===== src/rtl/pipeline_sequencer.sv =====
// pipeline_sequencer
// Central stall/flush controller for the 4-stage core (IF, ID, EX, WB).
// It tracks the instruction and data memory handshakes, RAW hazards between
// ID sources and EX/WB destinations, the multi-cycle MDU, and taken branches
// that resolve in WB. From these it drives the per-register stall and flush
// controls, the PC enable and the instruction request.
//
// Ports
//   clk, rst_n                 core clock, synchronous active-low reset
//   fetch_en_i                 starts fetching; latched into a run flag until reset
//   instr_req_o                instruction memory request
//   instr_gnt_i/instr_rvalid_i instruction grant / rdata valid
//   data_req_i                 WB stage holds a load/store
//   data_gnt_i/data_rvalid_i   data grant / response valid
//   data_req_en_o              WB may drive its data request (0 while awaiting rvalid)
//   id_rs1/rs2_addr_i, _used_i ID source registers and their liveness
//   ex_rd_addr_i, ex_write_en_i  EX destination
//   wb_rd_addr_i, wb_write_en_i  WB destination
//   mdu_start_i                EX holds an MDU op (first cycle)
//   branch_taken_i             WB branch/jump taken
//   pc_en_o                    PC loads its next value
//   stall_*_o / flush_*_o      hold / bubble control for IF_to_ID, ID_to_EX, EX_to_WB
module pipeline_sequencer #(
  parameter int ADDR_WIDTH  = 5,
  parameter int MDU_LATENCY = 4
) (
  input  logic                  clk,
  input  logic                  rst_n,
  input  logic                  fetch_en_i,
  output logic                  instr_req_o,
  input  logic                  instr_gnt_i,
  input  logic                  instr_rvalid_i,
  input  logic                  data_req_i,
  input  logic                  data_gnt_i,
  input  logic                  data_rvalid_i,
  output logic                  data_req_en_o,
  input  logic [ADDR_WIDTH-1:0] id_rs1_addr_i,
  input  logic                  id_rs1_used_i,
  input  logic [ADDR_WIDTH-1:0] id_rs2_addr_i,
  input  logic                  id_rs2_used_i,
  input  logic [ADDR_WIDTH-1:0] ex_rd_addr_i,
  input  logic                  ex_write_en_i,
  input  logic [ADDR_WIDTH-1:0] wb_rd_addr_i,
  input  logic                  wb_write_en_i,
  input  logic                  mdu_start_i,
  input  logic                  branch_taken_i,
  output logic                  pc_en_o,
  output logic                  stall_if_id_o,
  output logic                  stall_id_ex_o,
  output logic                  stall_ex_wb_o,
  output logic                  flush_if_id_o,
  output logic                  flush_id_ex_o,
  output logic                  flush_ex_wb_o
);

  typedef enum logic [1:0] {F_OFF, F_REQ, F_WAIT} fetch_state_t;
  typedef enum logic [1:0] {D_IDLE, D_GNT, D_WAIT} data_state_t;

  // Latencies of 0 and 1 both mean a single-cycle MDU that never stalls.
  localparam bit MDU_ON   = (MDU_LATENCY > 1);
  localparam int CNT_W    = (MDU_LATENCY > 2) ? $clog2(MDU_LATENCY) : 1;
  localparam int MDU_LAST = MDU_ON ? MDU_LATENCY - 1 : 0;
  localparam logic [CNT_W-1:0] MDU_LOAD = CNT_W'(MDU_LAST);

  logic         run_reg, run_next;
  fetch_state_t fetch_state_reg, fetch_state_next;
  data_state_t  data_state_reg, data_state_next;
  logic [CNT_W-1:0] mdu_cnt_reg, mdu_cnt_next;
  logic         discard_reg, discard_next;
  logic         instr_req_reg, data_req_en_reg;

  logic data_stall, fetch_valid, mdu_busy, hazard, branch_win;

  // ---------------- RAW hazard detection, one slice per ID source ----------
  logic [ADDR_WIDTH-1:0] src_addr [2];
  logic [1:0]            src_used;
  logic [1:0]            src_hazard;

  assign src_addr[0] = id_rs1_addr_i;
  assign src_addr[1] = id_rs2_addr_i;
  assign src_used    = {id_rs2_used_i, id_rs1_used_i};

  genvar gi;
  generate
    for (gi = 0; gi < 2; gi++) begin : g_src
      // x0 is hardwired zero, so it can never carry a dependency.
      assign src_hazard[gi] = src_used[gi] && (src_addr[gi] != '0) &&
                              ((ex_write_en_i && (src_addr[gi] == ex_rd_addr_i)) ||
                               (wb_write_en_i && (src_addr[gi] == wb_rd_addr_i)));
    end
  endgenerate

  assign hazard = |src_hazard;

  // ---------------- status terms ----------------
  assign data_stall  = data_req_i && !((data_state_reg == D_WAIT) && data_rvalid_i);
  assign fetch_valid = (fetch_state_reg == F_WAIT) && instr_rvalid_i && !discard_reg;
  assign mdu_busy    = (mdu_cnt_reg != '0) || (MDU_ON && mdu_start_i);

  // ---------------- priority stall/flush decode ----------------
  // Each branch sets at most one of stall/flush per register, so flush
  // always wins by construction.
  always_comb begin
    stall_if_id_o = 1'b0;
    stall_id_ex_o = 1'b0;
    stall_ex_wb_o = 1'b0;
    flush_if_id_o = 1'b0;
    flush_id_ex_o = 1'b0;
    flush_ex_wb_o = 1'b0;
    pc_en_o       = 1'b0;
    branch_win    = 1'b0;
    if (!run_reg || data_stall) begin
      stall_if_id_o = 1'b1;
      stall_id_ex_o = 1'b1;
      stall_ex_wb_o = 1'b1;
    end else if (branch_taken_i) begin
      flush_if_id_o = 1'b1;
      flush_id_ex_o = 1'b1;
      flush_ex_wb_o = 1'b1;
      pc_en_o       = 1'b1;
      branch_win    = 1'b1;
    end else if (mdu_busy) begin
      stall_if_id_o = 1'b1;
      stall_id_ex_o = 1'b1;
      flush_ex_wb_o = 1'b1;
    end else if (hazard) begin
      stall_if_id_o = 1'b1;
      flush_id_ex_o = 1'b1;
    end else if (fetch_valid) begin
      pc_en_o = 1'b1;
    end else begin
      flush_if_id_o = 1'b1;
    end
  end

  // ---------------- next-state logic ----------------
  always_comb begin
    run_next = run_reg || fetch_en_i;

    fetch_state_next = fetch_state_reg;
    case (fetch_state_reg)
      F_OFF:   if (run_next)       fetch_state_next = F_REQ;
      F_REQ:   if (instr_gnt_i)    fetch_state_next = F_WAIT;
      F_WAIT:  if (instr_rvalid_i) fetch_state_next = F_REQ;
      default:                     fetch_state_next = F_OFF;
    endcase

    data_state_next = data_state_reg;
    case (data_state_reg)
      D_IDLE:  if (data_req_i) data_state_next = data_gnt_i ? D_WAIT : D_GNT;
      D_GNT:   if (data_gnt_i)    data_state_next = D_WAIT;
      D_WAIT:  if (data_rvalid_i) data_state_next = D_IDLE;
      default:                    data_state_next = D_IDLE;
    endcase

    mdu_cnt_next = mdu_cnt_reg;
    if (mdu_cnt_reg != '0)
      mdu_cnt_next = mdu_cnt_reg - CNT_W'(1);
    else if (MDU_ON && mdu_start_i)
      mdu_cnt_next = MDU_LOAD;

    // A word granted before the branch (already waiting, or granted this very
    // cycle against the old PC) belongs to the wrong path and must be dropped.
    discard_next = discard_reg;
    if ((fetch_state_reg == F_WAIT) && instr_rvalid_i)
      discard_next = 1'b0;
    else if (branch_win &&
             (((fetch_state_reg == F_WAIT) && !instr_rvalid_i) ||
              ((fetch_state_reg == F_REQ) && instr_gnt_i)))
      discard_next = 1'b1;
  end

  // ---------------- state registers ----------------
  always_ff @(posedge clk) begin
    if (!rst_n) begin
      run_reg         <= 1'b0;
      fetch_state_reg <= F_OFF;
      data_state_reg  <= D_IDLE;
      mdu_cnt_reg     <= '0;
      discard_reg     <= 1'b0;
      instr_req_reg   <= 1'b0;
      data_req_en_reg <= 1'b1;
    end else begin
      run_reg         <= run_next;
      fetch_state_reg <= fetch_state_next;
      data_state_reg  <= data_state_next;
      mdu_cnt_reg     <= mdu_cnt_next;
      discard_reg     <= discard_next;
      instr_req_reg   <= (fetch_state_next == F_REQ);
      data_req_en_reg <= (data_state_next != D_WAIT);
    end
  end

  assign instr_req_o   = instr_req_reg;
  assign data_req_en_o = data_req_en_reg;

endmodule


===== config.mk =====
export PLATFORM = asap7
export DESIGN_NAME = pipeline_sequencer
export DESIGN_NICKNAME = d
export VERILOG_FILES = /design/src/rtl/pipeline_sequencer.sv
export SDC_FILE = /design/constraint.sdc
export NUM_CORES = 1
export LEC_CHECK = 0
export ABC_AREA = 1
export BUFFER_PORTS_ARGS = -buffer_cell BUFx3_ASAP7_75t_R
export CAP_MARGIN = 25
export CELL_PAD_IN_SITES_DETAIL_PLACEMENT = 1
export CELL_PAD_IN_SITES_GLOBAL_PLACEMENT = 1
export CORE_MARGIN = 1
export CORE_UTILIZATION = 28
export CORNER = TC
export CTS_CLUSTER_DIAMETER = 20
export DETAILED_ROUTE_END_ITERATION = 10
export HOLD_SLACK_MARGIN = 6.0
export MAX_ROUTING_LAYER = M5
export PLACE_DENSITY_LB_ADDON = 0.1
export SYNTH_ARGS = -nofsm -noshare
export SYNTH_HDL_FRONTEND = slang
export SYNTH_SLANG_ARGS = --single-unit

===== constraint.sdc =====
# times in ps, capacitances in fF
create_clock -name clk -period 238 [get_ports clk]
set_clock_uncertainty 20 [all_clocks]
set_input_delay 23.8 -clock clk [delete_from_list [all_inputs] [get_ports clk]]
set_output_delay 23.8 -clock clk [all_outputs]
set_load 0.5 [all_outputs]

===== asap7_excerpts/config.mk =====
# Some lines of asap7/config.mk
# A value set with ?= is a default, which the design's own settings replace.
export DONT_USE_CELLS          = *x1p*_ASAP7* *xp*_ASAP7*
export DONT_USE_CELLS          += SDF* ICG*
export IO_PLACER_H             ?= M4
export IO_PLACER_V             ?= M5
export MIN_ROUTING_LAYER       ?= M2
export MIN_CLK_ROUTING_LAYER   ?= M4
export MAX_ROUTING_LAYER       ?= M7

===== asap7_excerpts/tech.lef =====
# Some lines of asap7/lef/asap7_tech_1x_201209.lef
LAYER M2
  TYPE ROUTING ;
  DIRECTION HORIZONTAL ;
  WIDTH 0.018 ;
  PITCH 0.045 0.036 ;
END M2
LAYER M3
  TYPE ROUTING ;
  DIRECTION VERTICAL ;
  PITCH 0.036 ;
  WIDTH 0.018 ;
END M3
LAYER M4
  TYPE ROUTING ;
  DIRECTION HORIZONTAL ;
  PITCH 0.048 ;
  WIDTH 0.024 ;
END M4
LAYER M5
  TYPE ROUTING ;
  DIRECTION VERTICAL ;
  PITCH 0.048 ;
  WIDTH 0.024 ;
END M5
LAYER M6
  TYPE ROUTING ;
  DIRECTION HORIZONTAL ;
  PITCH 0.064 ;
  WIDTH 0.032 ;
END M6
LAYER M7
  TYPE ROUTING ;
  DIRECTION VERTICAL ;
  PITCH 0.064 ;
  WIDTH 0.032 ;
  TYPE ROUTING ;
  DIRECTION VERTICAL ;
END M7
# Some lines of asap7/lef/asap7sc7p5t_28_R_1x_220121a.lef
SITE asap7sc7p5t
  CLASS CORE ;
  SIZE 0.054 BY 0.270 ;
END asap7sc7p5t

===== asap7_excerpts/setRC.tcl =====
# Some lines of asap7/setRC.tcl
# kohm/um and fF/um, for estimates until the routed wires are extracted.
set_layer_rc -layer M2 -resistance 4.62311E-02 -capacitance 1.84542E-01
set_layer_rc -layer M3 -resistance 3.63251E-02 -capacitance 1.53955E-01
set_layer_rc -layer M4 -resistance 2.03083E-02 -capacitance 1.89434E-01
set_layer_rc -layer M5 -resistance 1.93005E-02 -capacitance 1.71593E-01
set_layer_rc -layer M6 -resistance 1.18619E-02 -capacitance 1.76146E-01
set_layer_rc -layer M7 -resistance 1.25311E-02 -capacitance 1.47030E-01
set_wire_rc -signal -resistance 3.23151E-02 -capacitance 1.73323E-01
set_wire_rc -clock -resistance 5.13971E-02 -capacitance 1.44549E-01

===== asap7_excerpts/cells.lib =====
/* An excerpt, not the whole library; the values are those that the flow read. Cells: for some kinds
   of gate, the type with the most total area after synthesis (run 1). Some cells of the worst setup
   path after layout (run 1) are included. Some of that path's arcs have their delay table, with
   only the index points near the path's slews and loads. All files have the units and conditions of
   the first. Other cells, attributes and tables are omitted. */
/* asap7/lib/NLDM/asap7sc7p5t_INVBUF_RVT_TT_nldm_220122.lib.gz */
library (asap7sc7p5t_INVBUF_RVT_TT_nldm_211120) {
  delay_model : table_lookup;
  capacitive_load_unit (1,ff);
  leakage_power_unit : "1pW";
  time_unit : "1ps";
  voltage_unit : "1V";
  input_threshold_pct_fall : 50;
  input_threshold_pct_rise : 50;
  nom_temperature : 25;
  nom_voltage : 0.7;
  output_threshold_pct_fall : 50;
  output_threshold_pct_rise : 50;
  slew_lower_threshold_pct_fall : 10;
  slew_lower_threshold_pct_rise : 10;
  slew_upper_threshold_pct_fall : 90;
  slew_upper_threshold_pct_rise : 90;
  operating_conditions (PVT_0P7V_25C) {
    process : 1;
    temperature : 25;
    voltage : 0.7;
  }
  lu_table_template (delay_template_7x7_x1) {
    variable_1 : input_net_transition;
    variable_2 : total_output_net_capacitance;
  }
  cell (INVx1_ASAP7_75t_R) {
    area : 0.04374;
    leakage_power () {
      value : 51.1588;
    }
    pin (Y) {
      direction : output;
      function : "!A";
    }
    pin (A) {
      direction : input;
      capacitance : 0.619928;
    }
  }
  cell (INVx5_ASAP7_75t_R) {
    area : 0.10206;
    pin (Y) {
      direction : output;
      function : "!A";
      timing () {
        related_pin : "A";
        timing_sense : negative_unate;
        timing_type : combinational;
        cell_rise (delay_template_7x7_x1) {
          index_1 ("20, 40");
          index_2 ("2.88, 5.76, 11.52");
          values ( \
            "10.396, 13.6322, 18.6898", \
            "13.8627, 18.4145, 25.2708" \
          );
        }
      }
    }
    pin (A) {
      direction : input;
      capacitance : 2.90749;
    }
  }
}
/* asap7/lib/NLDM/asap7sc7p5t_OA_RVT_TT_nldm_211120.lib.gz */
library (asap7sc7p5t_OA_RVT_TT_nldm_211120) {
  lu_table_template (delay_template_7x7_x1) {
    variable_1 : input_net_transition;
    variable_2 : total_output_net_capacitance;
  }
  cell (OA21x2_ASAP7_75t_R) {
    area : 0.10206;
    pin (Y) {
      direction : output;
      function : "(A1 * B) + (A2 * B)";
      timing () {
        related_pin : "A1";
        timing_sense : positive_unate;
        timing_type : combinational;
        cell_fall (delay_template_7x7_x1) {
          index_1 ("10, 20, 40");
          index_2 ("1.44, 2.88, 5.76");
          values ( \
            "25.1168, 28.5936, 34.3381", \
            "27.6404, 31.1131, 36.8611", \
            "32.2388, 35.7356, 41.5246" \
          );
        }
      }
    }
    pin (A1) {
      direction : input;
      capacitance : 0.554684;
    }
    pin (A2) {
      direction : input;
      capacitance : 0.584891;
    }
    pin (B) {
      direction : input;
      capacitance : 0.572654;
    }
  }
}
/* asap7/lib/NLDM/asap7sc7p5t_SEQ_RVT_TT_nldm_220123.lib */
library (asap7sc7p5t_SEQ_RVT_TT_nldm_220123) {
  lu_table_template (delay_template_7x7) {
    variable_1 : input_net_transition;
    variable_2 : total_output_net_capacitance;
  }
  cell (DFFHQNx1_ASAP7_75t_R) {
    area : 0.2916;
    leakage_power () {
      value : 229.737;
    }
    pin (QN) {
      direction : output;
      function : "IQN";
      timing () {
        related_pin : "CLK";
        timing_sense : non_unate;
        timing_type : rising_edge;
        cell_fall (delay_template_7x7) {
          index_1 ("5, 10, 20, 40");
          index_2 ("1.44, 2.88, 5.76");
          values ( \
            "50.6291, 58.9449, 71.3712", \
            "52.3665, 60.6831, 73.1098", \
            "55.6394, 63.9543, 76.3841", \
            "61.2689, 69.5821, 82.014" \
          );
        }
      }
    }
    pin (CLK) {
      direction : input;
      capacitance : 0.474736;
    }
    pin (D) {
      direction : input;
      capacitance : 0.558822;
    }
    ff (IQN,IQNN) {
      clocked_on : "CLK";
      next_state : "!D";
    }
  }
}
/* asap7/lib/NLDM/asap7sc7p5t_SIMPLE_RVT_TT_nldm_211120.lib.gz */
library (asap7sc7p5t_SIMPLE_RVT_TT_nldm_211120) {
  lu_table_template (delay_template_7x7_x1) {
    variable_1 : input_net_transition;
    variable_2 : total_output_net_capacitance;
  }
  cell (NAND2x1_ASAP7_75t_R) {
    area : 0.08748;
    leakage_power () {
      value : 91.2355;
    }
    pin (Y) {
      direction : output;
      function : "(!A) + (!B)";
      timing () {
        related_pin : "B";
        timing_sense : negative_unate;
        timing_type : combinational;
        cell_fall (delay_template_7x7_x1) {
          index_1 ("10, 20, 40");
          index_2 ("0.72, 1.44");
          values ( \
            "8.14373, 10.2745", \
            "10.2158, 13.1088", \
            "12.9037, 16.8992" \
          );
        }
      }
    }
    pin (A) {
      direction : input;
      capacitance : 0.990183;
    }
    pin (B) {
      direction : input;
      capacitance : 0.990331;
    }
  }
  cell (XNOR2x2_ASAP7_75t_R) {
    area : 0.16038;
    leakage_power () {
      value : 236.537;
    }
    pin (Y) {
      direction : output;
      function : "(A * B) + (!A * !B)";
    }
    pin (A) {
      direction : input;
      capacitance : 0.972655;
    }
    pin (B) {
      direction : input;
      capacitance : 0.940348;
    }
  }
}

# ---- Word-level counts from Yosys, hierarchy flattened
# Index checks and enable logic that the tools add are counted.
dict set report word_totals {
  reg_bits 10
  latchBits 0
  ram_bits 0
  mem_bits_ro 0
  out_inout_bits 9
  elab_cells 88
  mem_count 0
}
dict set report op_classes {
  n_addsub 1
  multipliers 0
  div_mod_pow 0
  magnitude_cmp 0
  n_eq_ne 10
  n_shift 0
  muxes 36
  bitwise 1
  n_reduce_logical 33
}
# cell n
set ops {}
lappend ops {{$mux W1} 25}
lappend ops {{$eq A5 B5 Y1} 4}
lappend ops {{$mux W2} 9}
lappend ops {{$logic_and A1 B1 Y1} 15}
lappend ops {{$pmux W2 S3} 2}
lappend ops {{$reduce_bool A5 Y1} 2}
lappend ops {{$eq A2 B1 Y1 const B} 3}
lappend ops {{$logic_or A1 B1 Y1} 6}
lappend ops {{$eq A2 B2 Y1 const B} 2}
lappend ops {{$logic_not A1 Y1} 4}
lappend ops {{$logic_not A2 Y1} 2}
lappend ops {{$reduce_bool A2 Y1} 2}
lappend ops {{$reduce_or A2 Y1} 2}
lappend ops {{$ne A2 B2 Y1 const B} 1}
lappend ops {{$sub A2 B1 Y2 const B} 1}
lappend ops {{$not A1 Y1} 1}

# ---- Longest topological paths before layout
# Gate-level depths: netlist (run 1).
dict set report logic_depth {
  ltp_word 9
  mapped_depth 8
}

# ---- Worst setup path before layout (run 1)
# OpenSTA, ideal clock, no wires.
dict set report synth_timing {
  path_kind {reg-to-output}
  start {reg data_state_reg[1]}
  end {out stall_if_id_o}
  t_arrival_ps 187.5
  t_required_ps 194.2
  setup_slack_ps 6.7
  stages_incl_launch_ff 9
  path_buffers 0
  path_cell_list {DFFHQNx1 > INVx2 > NAND2x1 > OA21x2 > NOR2x2 > NAND2x2 > INVx5 > NOR2x2 > AO21x2}
}
dict set report synth_via {
  elab_chain_cells 6
}
# item line
set synth_lines {}
lappend synth_lines {{from (decl)} 67} ;# data_state_t data_state_reg, data_state_next;
lappend synth_lines {{from (signal assigned)} 186} ;# data_state_reg <= data_state_next;
lappend synth_lines {{$eq A2 B2 Y1} 96} ;# assign data_stall = data_req_i && !((data_state_reg == D_WAIT) && data_rvalid_i);
lappend synth_lines {{$logic_and A1 B1 Y1} 96}
lappend synth_lines {{$logic_not A1 Y1} 96}
lappend synth_lines {{$logic_and A1 B1 Y1} 96}
lappend synth_lines {{$logic_or A1 B1 Y1} 112} ;# if (!run_reg || data_stall) begin
lappend synth_lines {{$mux W1} 112}
lappend synth_lines {{to (decl)} 48} ;# output logic stall_if_id_o,
# Every way passes these cells.

# ---- Final worst setup path (run 1)
# Same ends and word-level chain as after synthesis.

# ---- Use of the excerpt's cells after synthesis (run 1)
# cell_type n area_um2
set synth_cells_by_type {}
lappend synth_cells_by_type {DFFHQNx1 9 2.624}
lappend synth_cells_by_type {XNOR2x2 16 2.566}
lappend synth_cells_by_type {NAND2x1 14 1.225}
lappend synth_cells_by_type {INVx1 17 0.744}
lappend synth_cells_by_type {OA21x2 5 0.510}
lappend synth_cells_by_type {INVx5 1 0.102}
lappend synth_cells_by_type {{types not in the excerpt (19)} 46 5.220}
lappend synth_cells_by_type {{all cells} 108 12.991}

# ---- Slew, load and delay along the final worst setup path (run 1)
# With extracted wires. A load is pins plus wire; the timer also models wire resistance, so a delay can differ from the table's value at that load.
dict set report layout_path_start {
  path_kind {reg-to-output}
  launch_clock_arrival_ps 38.0
}
# cell_type pins edge_in_out input_wire_delay_ps input_transition_ps fanout output_load_fF cell_delay_ps out_arrival_ps
set layout_arcs {}
lappend layout_arcs {DFFHQNx1 CLK->QN rise->fall 0.0 16.8 2 2.06 58.1 96.1}
lappend layout_arcs {INVx2 A->Y fall->rise 0.2 30.0 1 1.02 11.6 107.9}
lappend layout_arcs {NAND2x1 B->Y rise->fall 0.1 12.3 2 1.24 10.3 118.2}
lappend layout_arcs {OA21x2 A1->Y fall->fall 0.0 13.8 1 2.20 27.8 146.1}
lappend layout_arcs {NOR2x2 B->Y fall->rise 0.2 14.1 4 4.42 17.2 163.5}
lappend layout_arcs {NAND2x2 B->Y rise->fall 0.3 27.5 4 4.99 18.3 182.0}
lappend layout_arcs {INVx5 A->Y fall->rise 0.5 23.7 5 5.35 13.9 196.4}
lappend layout_arcs {NOR2x2 B->Y rise->fall 0.3 16.0 2 1.29 10.4 207.1}
lappend layout_arcs {AO21x2 B->Y fall->fall 0.1 11.1 1 0.72 25.2 232.4}
lappend layout_arcs {BUFx3 A->Y fall->fall 0.0 8.8 1 0.71 16.8 249.2}
dict set report layout_path_end {
  t_arrival_ps 249.2
  t_required_ps 194.2
  setup_slack_ps -55.0
}

==> results of run 1 <==
==> worst max-delay path: stages (launching register included) <==
cell	delay, ps
DFFHQNx1	58
INVx2	12
NAND2x1	10
OA21x2	28
NOR2x2	17
NAND2x2	18
INVx5	14
NOR2x2	10
AO21x2	25
BUFx3	17
==> worst paths after layout <==
path / from / end / slack, ps
min: data_rvalid_i / data_state_reg[1] / 9
max reg2reg: data_state_reg[1] / discard_reg / -14
min reg2reg: mdu_cnt_reg[0] / mdu_cnt_reg[0] / 44
max: data_state_reg[1] / stall_if_id_o / -55
==> final cells by class <==
class                   count  area (µm²)  share of cell area [%]
flip-flops and latches      9        2.62                    13.3
inverters                  19       0.904                    4.58
repair buffers             59        5.07                    25.7
multi-input cells          79        9.43                    47.8
clock buffers               4       0.292                    1.48
well taps                  48        1.40                    7.10
==> logic make-up after synthesis <==
kind of cell / synth area share, %
xor gates and xnor gates: 25.9
DFF: 20.2
and+or+nand+nor: 31.9
AOI/OAI and AO/OA: 14.4
buffers and inverters: 7.63
==> cell usage after synthesis (all sizes together) <==
| library cell | count | area [µm²] |
|---|---|---|
| AOI21 | 3 | 0.350 |
| AOI211 | 1 | 0.175 |
| OR3 | 4 | 0.350 |
| NOR3 | 3 | 0.481 |
| AND3 | 6 | 0.525 |
| INV | 19 | 0.904 |
| BUF | 1 | 0.0875 |
| XNOR2 | 16 | 2.57 |
| AND2 | 2 | 0.175 |
| AND4 | 1 | 0.117 |
| NAND3 | 1 | 0.160 |
| NOR2 | 8 | 0.816 |
| XOR2 | 5 | 0.802 |
| NAND2 | 16 | 1.52 |
| DFFHQN | 9 | 2.62 |
| OAI21 | 2 | 0.233 |
| AO32 | 1 | 0.117 |
| AO21 | 4 | 0.365 |
| OA21 | 5 | 0.510 |
| OA211 | 1 | 0.117 |
==> timing repair <==
action / in CTS / in global routing
setup buffers: 3 / 2
gates resized for setup: 1 / 1
endpoints found under the setup margin: 7 / 8
gates cloned: 0 / 0
hold buffers: 10 / 0
pin swaps: 3 / 2
endpoints found under the hold margin: 9 / 0
==> power by group <==
| group | internal, mW | total [mW] | leakage [nW] | switching [mW] |
|---|---|---|---|---|
| combinational | 0.0447 | 0.0727 | 15.1 | 0.0280 |
| sequential | 0.0498 | 0.0530 | 2.02 | 0.00319 |
| clock | 0.0170 | 0.0323 | 0.273 | 0.0154 |
| total | 0.111 | 0.158 | 17.4 | 0.0466 |
==> per-stage QoR <==
step	setup TNS, ps	cells	power, mW
after CTS	-332	216	0.158
after detailed placement	-92.2	199	0.123
after floorplan	0	108	0.0968
after global placement	-68.5	199	0.122
final	-323	218	0.158
after global routing	-414	218	0.164
==> routing by layer <==
metal / up-vias / GRT usage [%] / share of wire [%]
M2: 526 / 10.5 / 40
M5: 0 / 3.51 / 6.1
M4: 16 / 1.17 / 5.4
M7: - / - / 0
M1: 464 / - / -
M3: 47 / 10.7 / 49
M6: 0 / - / 0
==> impl_metrics.py, run 1 <==
metrics = {
    "clock_network": {
        "cts.root.buffer_cell": "BUFx2",
        "cts_max_level": 1,
        "cts.sink_count": 9,
        "insertion_delay_ps": 38,
        "cts_tree": "built",
        "cts_made_buffers": 3,
        "clock_path_buffers": 2,
        "clk_pin_slew_ps": 17,
    },
    "synthesis": {
        "yosys_warnings": 1,
        "ys_seq_area_share_pct": 20.2,
        "synth-seq-cells": 9,
        "syn_inst": 108,
        "synth.avg_cell_area_um2": 0.120,
        "syn_area_um2": 13.0,
        "synth_cell_types": 25,
        "syn-num-nets": 142,
    },
    "route": {
        "ant_nets": 0,
        "m3_length_um": 144,
        "first_pass_iters": 2,
        "dr_wl_m4_um": 16,
        "drt_iter0_drc": 4,
        "vias": 1053,
        "wl_per_cell_um": 1.36,
        "remaining_drc_errors": 0,
        "drt-total-wl_um": 296,
        "via_per_inst": 4.83,
        "wirelength_m2_um": 117,
    },
    "sta": {
        "worst_pin_slew_ps": 45.8,
        "hold_viol_final": 0,
        "fin_crit_ps": 293,
        "period_share_pct": 123,
        "timing.final.max_slew_violations": 0,
        "rsz0062_at_grt": "true",
        "slew_headroom_pct": 85.7,
        "fin_ws_ps": -55.0,
        "setup_viol": 7,
        "holdWs_ps": 9.21,
        "fmax_mhz": 3410,
    },
    "place": {
        "dp_hpwl_um": 266,
        "place_ws_ps": -20.9,
        "gp_congestion": 0.560,
        "portBuffers": 42,
        "dpl-instance-area_um2": 18.2,
    },
    "power": {
        "peakVddDrop_mv": 1.12,
        "power_density_nw_per_um2": 8010,
        "p_leak_nw": 17.4,
    },
    "worst_hold_path": {
        "hold_depth": 5,
        "hold_class": "in2reg",
    },
    "worst_setup_path": {
        "r2r_cells": 10,
        "worstSetupPathType": "reg2out",
        "critPathMaxFanout": 5,
        "startpoint_type": "flip-flop",
        "cp_data_required_time_ps": 194,
        "cp-end-kind": "output port",
        "arrival_ps": 249,
    },
    "outcome": {
        "failed_checks": "setup timing",
        "outcome": "complete, but fails checks",
    },
    "grt": {
        "grtUsageTotal_pct": 6.89,
        "grt_pass1_vias": 1201,
        "grt_pass1_wl_um": 509,
        "grt_start_max_net_pins": 9,
        "gr-total-overflow": 0,
    },
    "layout": {
        "antennaDiodeCount": 0,
        "final_area_um2": 19.7,
        "layout_common_cells": "BUFx3, INVx1, XNOR2x2",
        "n_fill_cell": 321,
        "layout-drive-gt1-share_pct": 58.8,
        "final_common_cell": "BUFx3",
        "nNetsFinal": 205,
        "syn_to_final_growth_pct": 51.8,
        "postLayoutCoreUtil_pct": 45.1,
    },
    "floorplanning": {
        "start_util_pct": 29.7,
        "rows": 24,
        "die_y_um": 8.81,
        "fp.coreArea_um2": 43.7,
        "die_w_um": 8.81,
        "num_io_pins": 43,
        "die_area_um2": 77.6,
    },
    "job": {
        "drv_cap": 0,
    },
}
Power figures use the tool's default switching activity.
==> run 2, diff against run 1 <==
--- a/constraint.sdc
+++ b/constraint.sdc
@@ -4,3 +4,3 @@
 set_input_delay 23.8 -clock clk [delete_from_list [all_inputs] [get_ports clk]]
 set_output_delay 23.8 -clock clk [all_outputs]
-set_load 0.5 [all_outputs]
+set_load 5 [all_outputs]
==> impl_metrics.py, run 2 (synthesis results as in run 1) <==
metrics = {
    "outcome": {
        "outcome": "complete, but fails checks",
        "failed_checks": "setup timing",
    },
    "sta": {
        "holdWs_ps": 7.15,
        "fin_crit_ps": 304,
        "timing.final.max_slew_violations": 0,
        "hold_viol_final": 0,
        "rsz0062_at_grt": "true",
        "worst_pin_slew_ps": 41.7,
        "fin_ws_ps": -65.9,
        "setup_viol": 8,
        "fmax_mhz": 3290,
        "slew_headroom_pct": 87.0,
        "period_share_pct": 128,
    },
    "clock_network": {
        "cts_made_buffers": 3,
        "insertion_delay_ps": 38,
        "clk_pin_slew_ps": 18,
        "cts.sink_count": 9,
        "cts_max_level": 1,
        "clock_path_buffers": 2,
        "cts.root.buffer_cell": "BUFx2",
        "cts_tree": "built",
    },
    "route": {
        "first_pass_iters": 3,
        "m3_length_um": 150,
        "drt-total-wl_um": 297,
        "remaining_drc_errors": 0,
        "vias": 1036,
        "ant_nets": 0,
        "wirelength_m2_um": 114,
        "dr_wl_m4_um": 16,
        "wl_per_cell_um": 1.36,
        "drt_iter0_drc": 7,
        "via_per_inst": 4.75,
    },
    "layout": {
        "final_common_cell": "BUFx3",
        "postLayoutCoreUtil_pct": 45.8,
        "layout-drive-gt1-share_pct": 60.0,
        "syn_to_final_growth_pct": 54.1,
        "antennaDiodeCount": 0,
        "n_fill_cell": 326,
        "multi_input_area_um2": 9.56,
        "layout_common_cells": "BUFx3, INVx1, XNOR2x2",
        "seq_area_um2": 2.62,
        "nNetsFinal": 205,
    },
    "worst_setup_path": {
        "cp_top_family": "flip-flops",
        "reg2reg_slack_ps": -4,
        "crit_path_max_incr_delay_ps": 61,
        "startpoint_type": "flip-flop",
        "worstSetupPathType": "reg2out",
        "critPathBufInv": 3,
        "critPathSlowestCell": "DFFHQNx1",
        "cp_cell_sequence": "INVx2 > NAND2x1 > OA21x2 > NOR2x2 > NAND2x2 > INVx5 > NOR2x2 > AO21x2 > BUFx6f",
        "cp_data_required_time_ps": 194,
        "crit_top_cell": "NOR2x2",
        "cp-end-kind": "output port",
        "critPathMaxFanout": 5,
        "arrival_ps": 260,
    },
    "job": {
        "drv_cap": 0,
    },
    "floorplanning": {
        "die_w_um": 8.81,
        "fp.coreArea_um2": 43.7,
        "rows": 24,
        "start_util_pct": 29.7,
        "num_io_pins": 43,
        "die_y_um": 8.81,
        "die_area_um2": 77.6,
    },
    "power": {
        "p_leak_nw": 17.9,
        "peakVddDrop_mv": 1.28,
        "power_density_nw_per_um2": 8300,
    },
    "place": {
        "dp_hpwl_um": 276,
        "portBuffers": 42,
        "gp_congestion": 0.553,
    },
    "grt": {
        "grtUsageTotal_pct": 6.91,
        "grt_start_max_net_pins": 9,
        "gr-total-overflow": 0,
        "grt_pass1_vias": 1204,
        "grt_pass1_wl_um": 515,
    },
    "worst_hold_path": {
        "hold_class": "in2reg",
    },
}
run 2: cell count changes in the layout (fill, tap and decap cells not counted):
cell and change:
INVx2 +1, INVx1 -1, BUFx2 -2, NAND3x1 -1
NAND3x2 +1, BUFx6f +2
run 2: layout make-up:
class	instances	share of cell area, %
sequential	9	13.1
tap	48	6.99
timing repair buffer	59	26.1
clock buffer	4	1.46
inverter	19	4.59
multi-input combinational	79	47.8
run 2: worst min-delay path: stages:
cell and delay [ps]:
BUFx2 15, BUFx3 22, OA21x2 19
run 2: metal layers:
layer | global-route usage [%] | part of all wire [%]
M7 | - | 0
M6 | - | 0
M5 | 2.90 | 5.4
M4 | 1.01 | 5.4
M3 | 11.3 | 51
M2 | 10.5 | 38
run 2: final timing paths:
kind / to / cells past startpoint / from
min reg2reg: discard_reg / 1 / discard_reg
max: stall_if_id_o / 9 / data_state_reg[1]
min: run_reg / 3 / rst_n
max reg2reg: discard_reg / 9 / data_state_reg[1]
run 2: what timing repair did:
action	4_1_cts	5_1_grt
setup buffers	0	3
gates resized for setup	6	3
pin swaps	3	2
hold buffers	8	0
endpoints found under the hold margin	9	0
endpoints found under the setup margin	7	7
run 2: metrics by stage:
step | instances | setup slack [ps] | total power [mW] | area, µm² | TNS (ps)
6_report | 218 | -65.9 | 0.166 | 20.0 | -406
2_1_floorplan | 108 | -14.4 | 0.102 | 13.0 | -36.9
5_1_grt | 218 | -76.6 | 0.172 | 20.0 | -489
4_1_cts | 215 | -68.4 | 0.166 | 19.7 | -394
3_5_place_dp | 203 | -30.8 | 0.131 | 18.5 | -126
3_3_place_gp | 203 | -26.7 | 0.130 | 18.5 | -104
run 2: report_power, final:
| group | switching (mW) | internal (mW) |
|---|---|---|
| logic | 0.0346 | 0.0468 |
| clock network | 0.0153 | 0.0170 |
| registers | 0.00269 | 0.0498 |
| total | 0.0526 | 0.114 |
==> run 3, diff against run 2 <==
Settings changed: PLACE_DENSITY set to 0.74, PLACE_DENSITY_LB_ADDON 0.1 to unset, SLEW_MARGIN set to 0.
==> impl_metrics.py, run 3 (synthesis results as in run 1) <==
metrics = {
    "layout": {
        "final_area_um2": 20.1,
        "nNetsFinal": 208,
        "antennaDiodeCount": 0,
        "final_common_cell": "BUFx3",
        "syn_to_final_growth_pct": 54.9,
        "layout_common_cells": "BUFx3, INVx1, XNOR2x2",
        "layout-drive-gt1-share_pct": 60.1,
    },
    "worst_setup_path": {
        "cp-end-kind": "output port",
        "critPathSlowestCell": "DFFHQNx1",
        "crit_path_max_incr_delay_ps": 59,
        "worstSetupPathType": "reg2out",
        "critPathMaxFanout": 4,
        "cp_cell_sequence": "INVx2 > NAND2x1 > OA21x2 > NOR2x2 > AND2x4 > NAND3x1 > AOI21x1 > BUFx3",
        "rr_startpoint": "data_state_reg[1]",
        "crit_start": "data_state_reg[1]",
        "arrival_ps": 257,
        "startpoint_type": "flip-flop",
        "cp_data_required_time_ps": 194,
    },
    "power": {
        "power_density_nw_per_um2": 8270,
        "peakVddDrop_mv": 1.54,
        "p_leak_nw": 18.1,
        "finalPower_uw": 166,
    },
    "route": {
        "drt-total-wl_um": 315,
        "remaining_drc_errors": 0,
        "vias": 1084,
        "first_pass_iters": 2,
        "ant_nets": 0,
        "wl_per_cell_um": 1.43,
        "drt_iter0_drc": 1,
        "via_per_inst": 4.90,
    },
    "floorplanning": {
        "num_io_pins": 43,
        "die_area_um2": 77.6,
        "fp.coreArea_um2": 43.7,
        "start_util_pct": 29.7,
        "die_y_um": 8.81,
        "die_w_um": 8.81,
        "rows": 24,
    },
    "grt": {
        "grt_pass1_wl_um": 514,
        "grt_pass1_vias": 1174,
        "grt_start_max_net_pins": 9,
        "grtUsageTotal_pct": 6.85,
        "gr-total-overflow": 0,
    },
    "place": {
        "gp_congestion": 0.579,
        "portBuffers": 42,
        "dp_hpwl_um": 273,
        "dpl-instance-area_um2": 18.4,
    },
    "sta": {
        "final.setup.tns_ps": -397,
        "fin_ws_ps": -62.6,
        "timing.final.max_slew_violations": 0,
        "worst_pin_slew_ps": 43.8,
        "slew_headroom_pct": 86.3,
        "setup_viol": 8,
        "hold_viol_final": 0,
        "fmax_mhz": 3330,
        "fin_crit_ps": 301,
        "rsz0062_at_grt": "true",
        "period_share_pct": 126,
    },
    "clock_network": {
        "cts_made_buffers": 3,
        "cts.sink_count": 9,
        "cts_max_level": 1,
        "cts.root.buffer_cell": "BUFx2",
        "cts_tree": "built",
        "clk_pin_slew_ps": 17,
        "clock_path_buffers": 2,
        "insertion_delay_ps": 38,
    },
    "outcome": {
        "outcome": "complete, but fails checks",
        "failed_checks": "setup timing",
    },
    "job": {
        "drv_cap": 0,
    },
    "worst_hold_path": {
        "worstHoldStart": "data_rvalid_i",
        "hold_class": "in2reg",
    },
}
[run 3: worst max-delay path, delay by kind of cell (launching register included)]
family,cells,cell delay [ps]
buf+inv,2,36
flops,1,59
simple gates,4,79
compound gates,2,43
[run 3: what timing repair did]
| item | 4_1_cts | 5_1_grt |
|---|---|---|
| gates resized for setup | 5 | 3 |
| pin swaps | 0 | 0 |
| setup endpoints to repair | 8 | 8 |
| hold buffers | 10 | 0 |
| hold endpoints to repair | 9 | 0 |
| cloned | 0 | 0 |
| setup buffers | 3 | 2 |
[run 3: per-layer routing]
metal	vias up	GRT usage [%]	routed length (µm)
M1	470	-	-
M2	541	10.1	123
M3	58	11.4	152
M4	15	2.45	30
M5	0	1.45	9
M6	0	-	0
M7	-	-	0
[run 3: cell type report]
cell class              instances  area, µm²
fillers                       312       23.6
multi-input cells              79       9.43
repair buffers                 62       5.45
flip-flops and latches          9       2.62
well taps                      48       1.40
inverters                      19      0.919
clock buffers                   4      0.292
[run 3: worst paths after layout]
check                      end  slack, ps  depth (start not counted)
max                    pc_en_o        -63                          8
min          data_state_reg[1]          9                          5
max reg2reg        discard_reg        -17                         10
min reg2reg     mdu_cnt_reg[0]         44                          1
[run 3: power by group]
group,switching [mW],internal (mW),total (mW)
sequential,0.00314,0.0498,0.0529
combinational,0.0343,0.0467,0.0809
clock,0.0156,0.0170,0.0325
[run 3: metrics by stage]
stage / hold slack, ps / util (%) / std cells / setup WS (ps)
floorplan: 13.2 / - / 108 / -14.4
global placement: 27.5 / 42.1 / 202 / -25.5
detailed placement: 27.1 / 42.1 / 202 / -27.6
CTS: 7.48 / 45.4 / 219 / -62.7
global route: 7.69 / 46.0 / 221 / -72.0
finish: 8.71 / 46.0 / 221 / -62.6
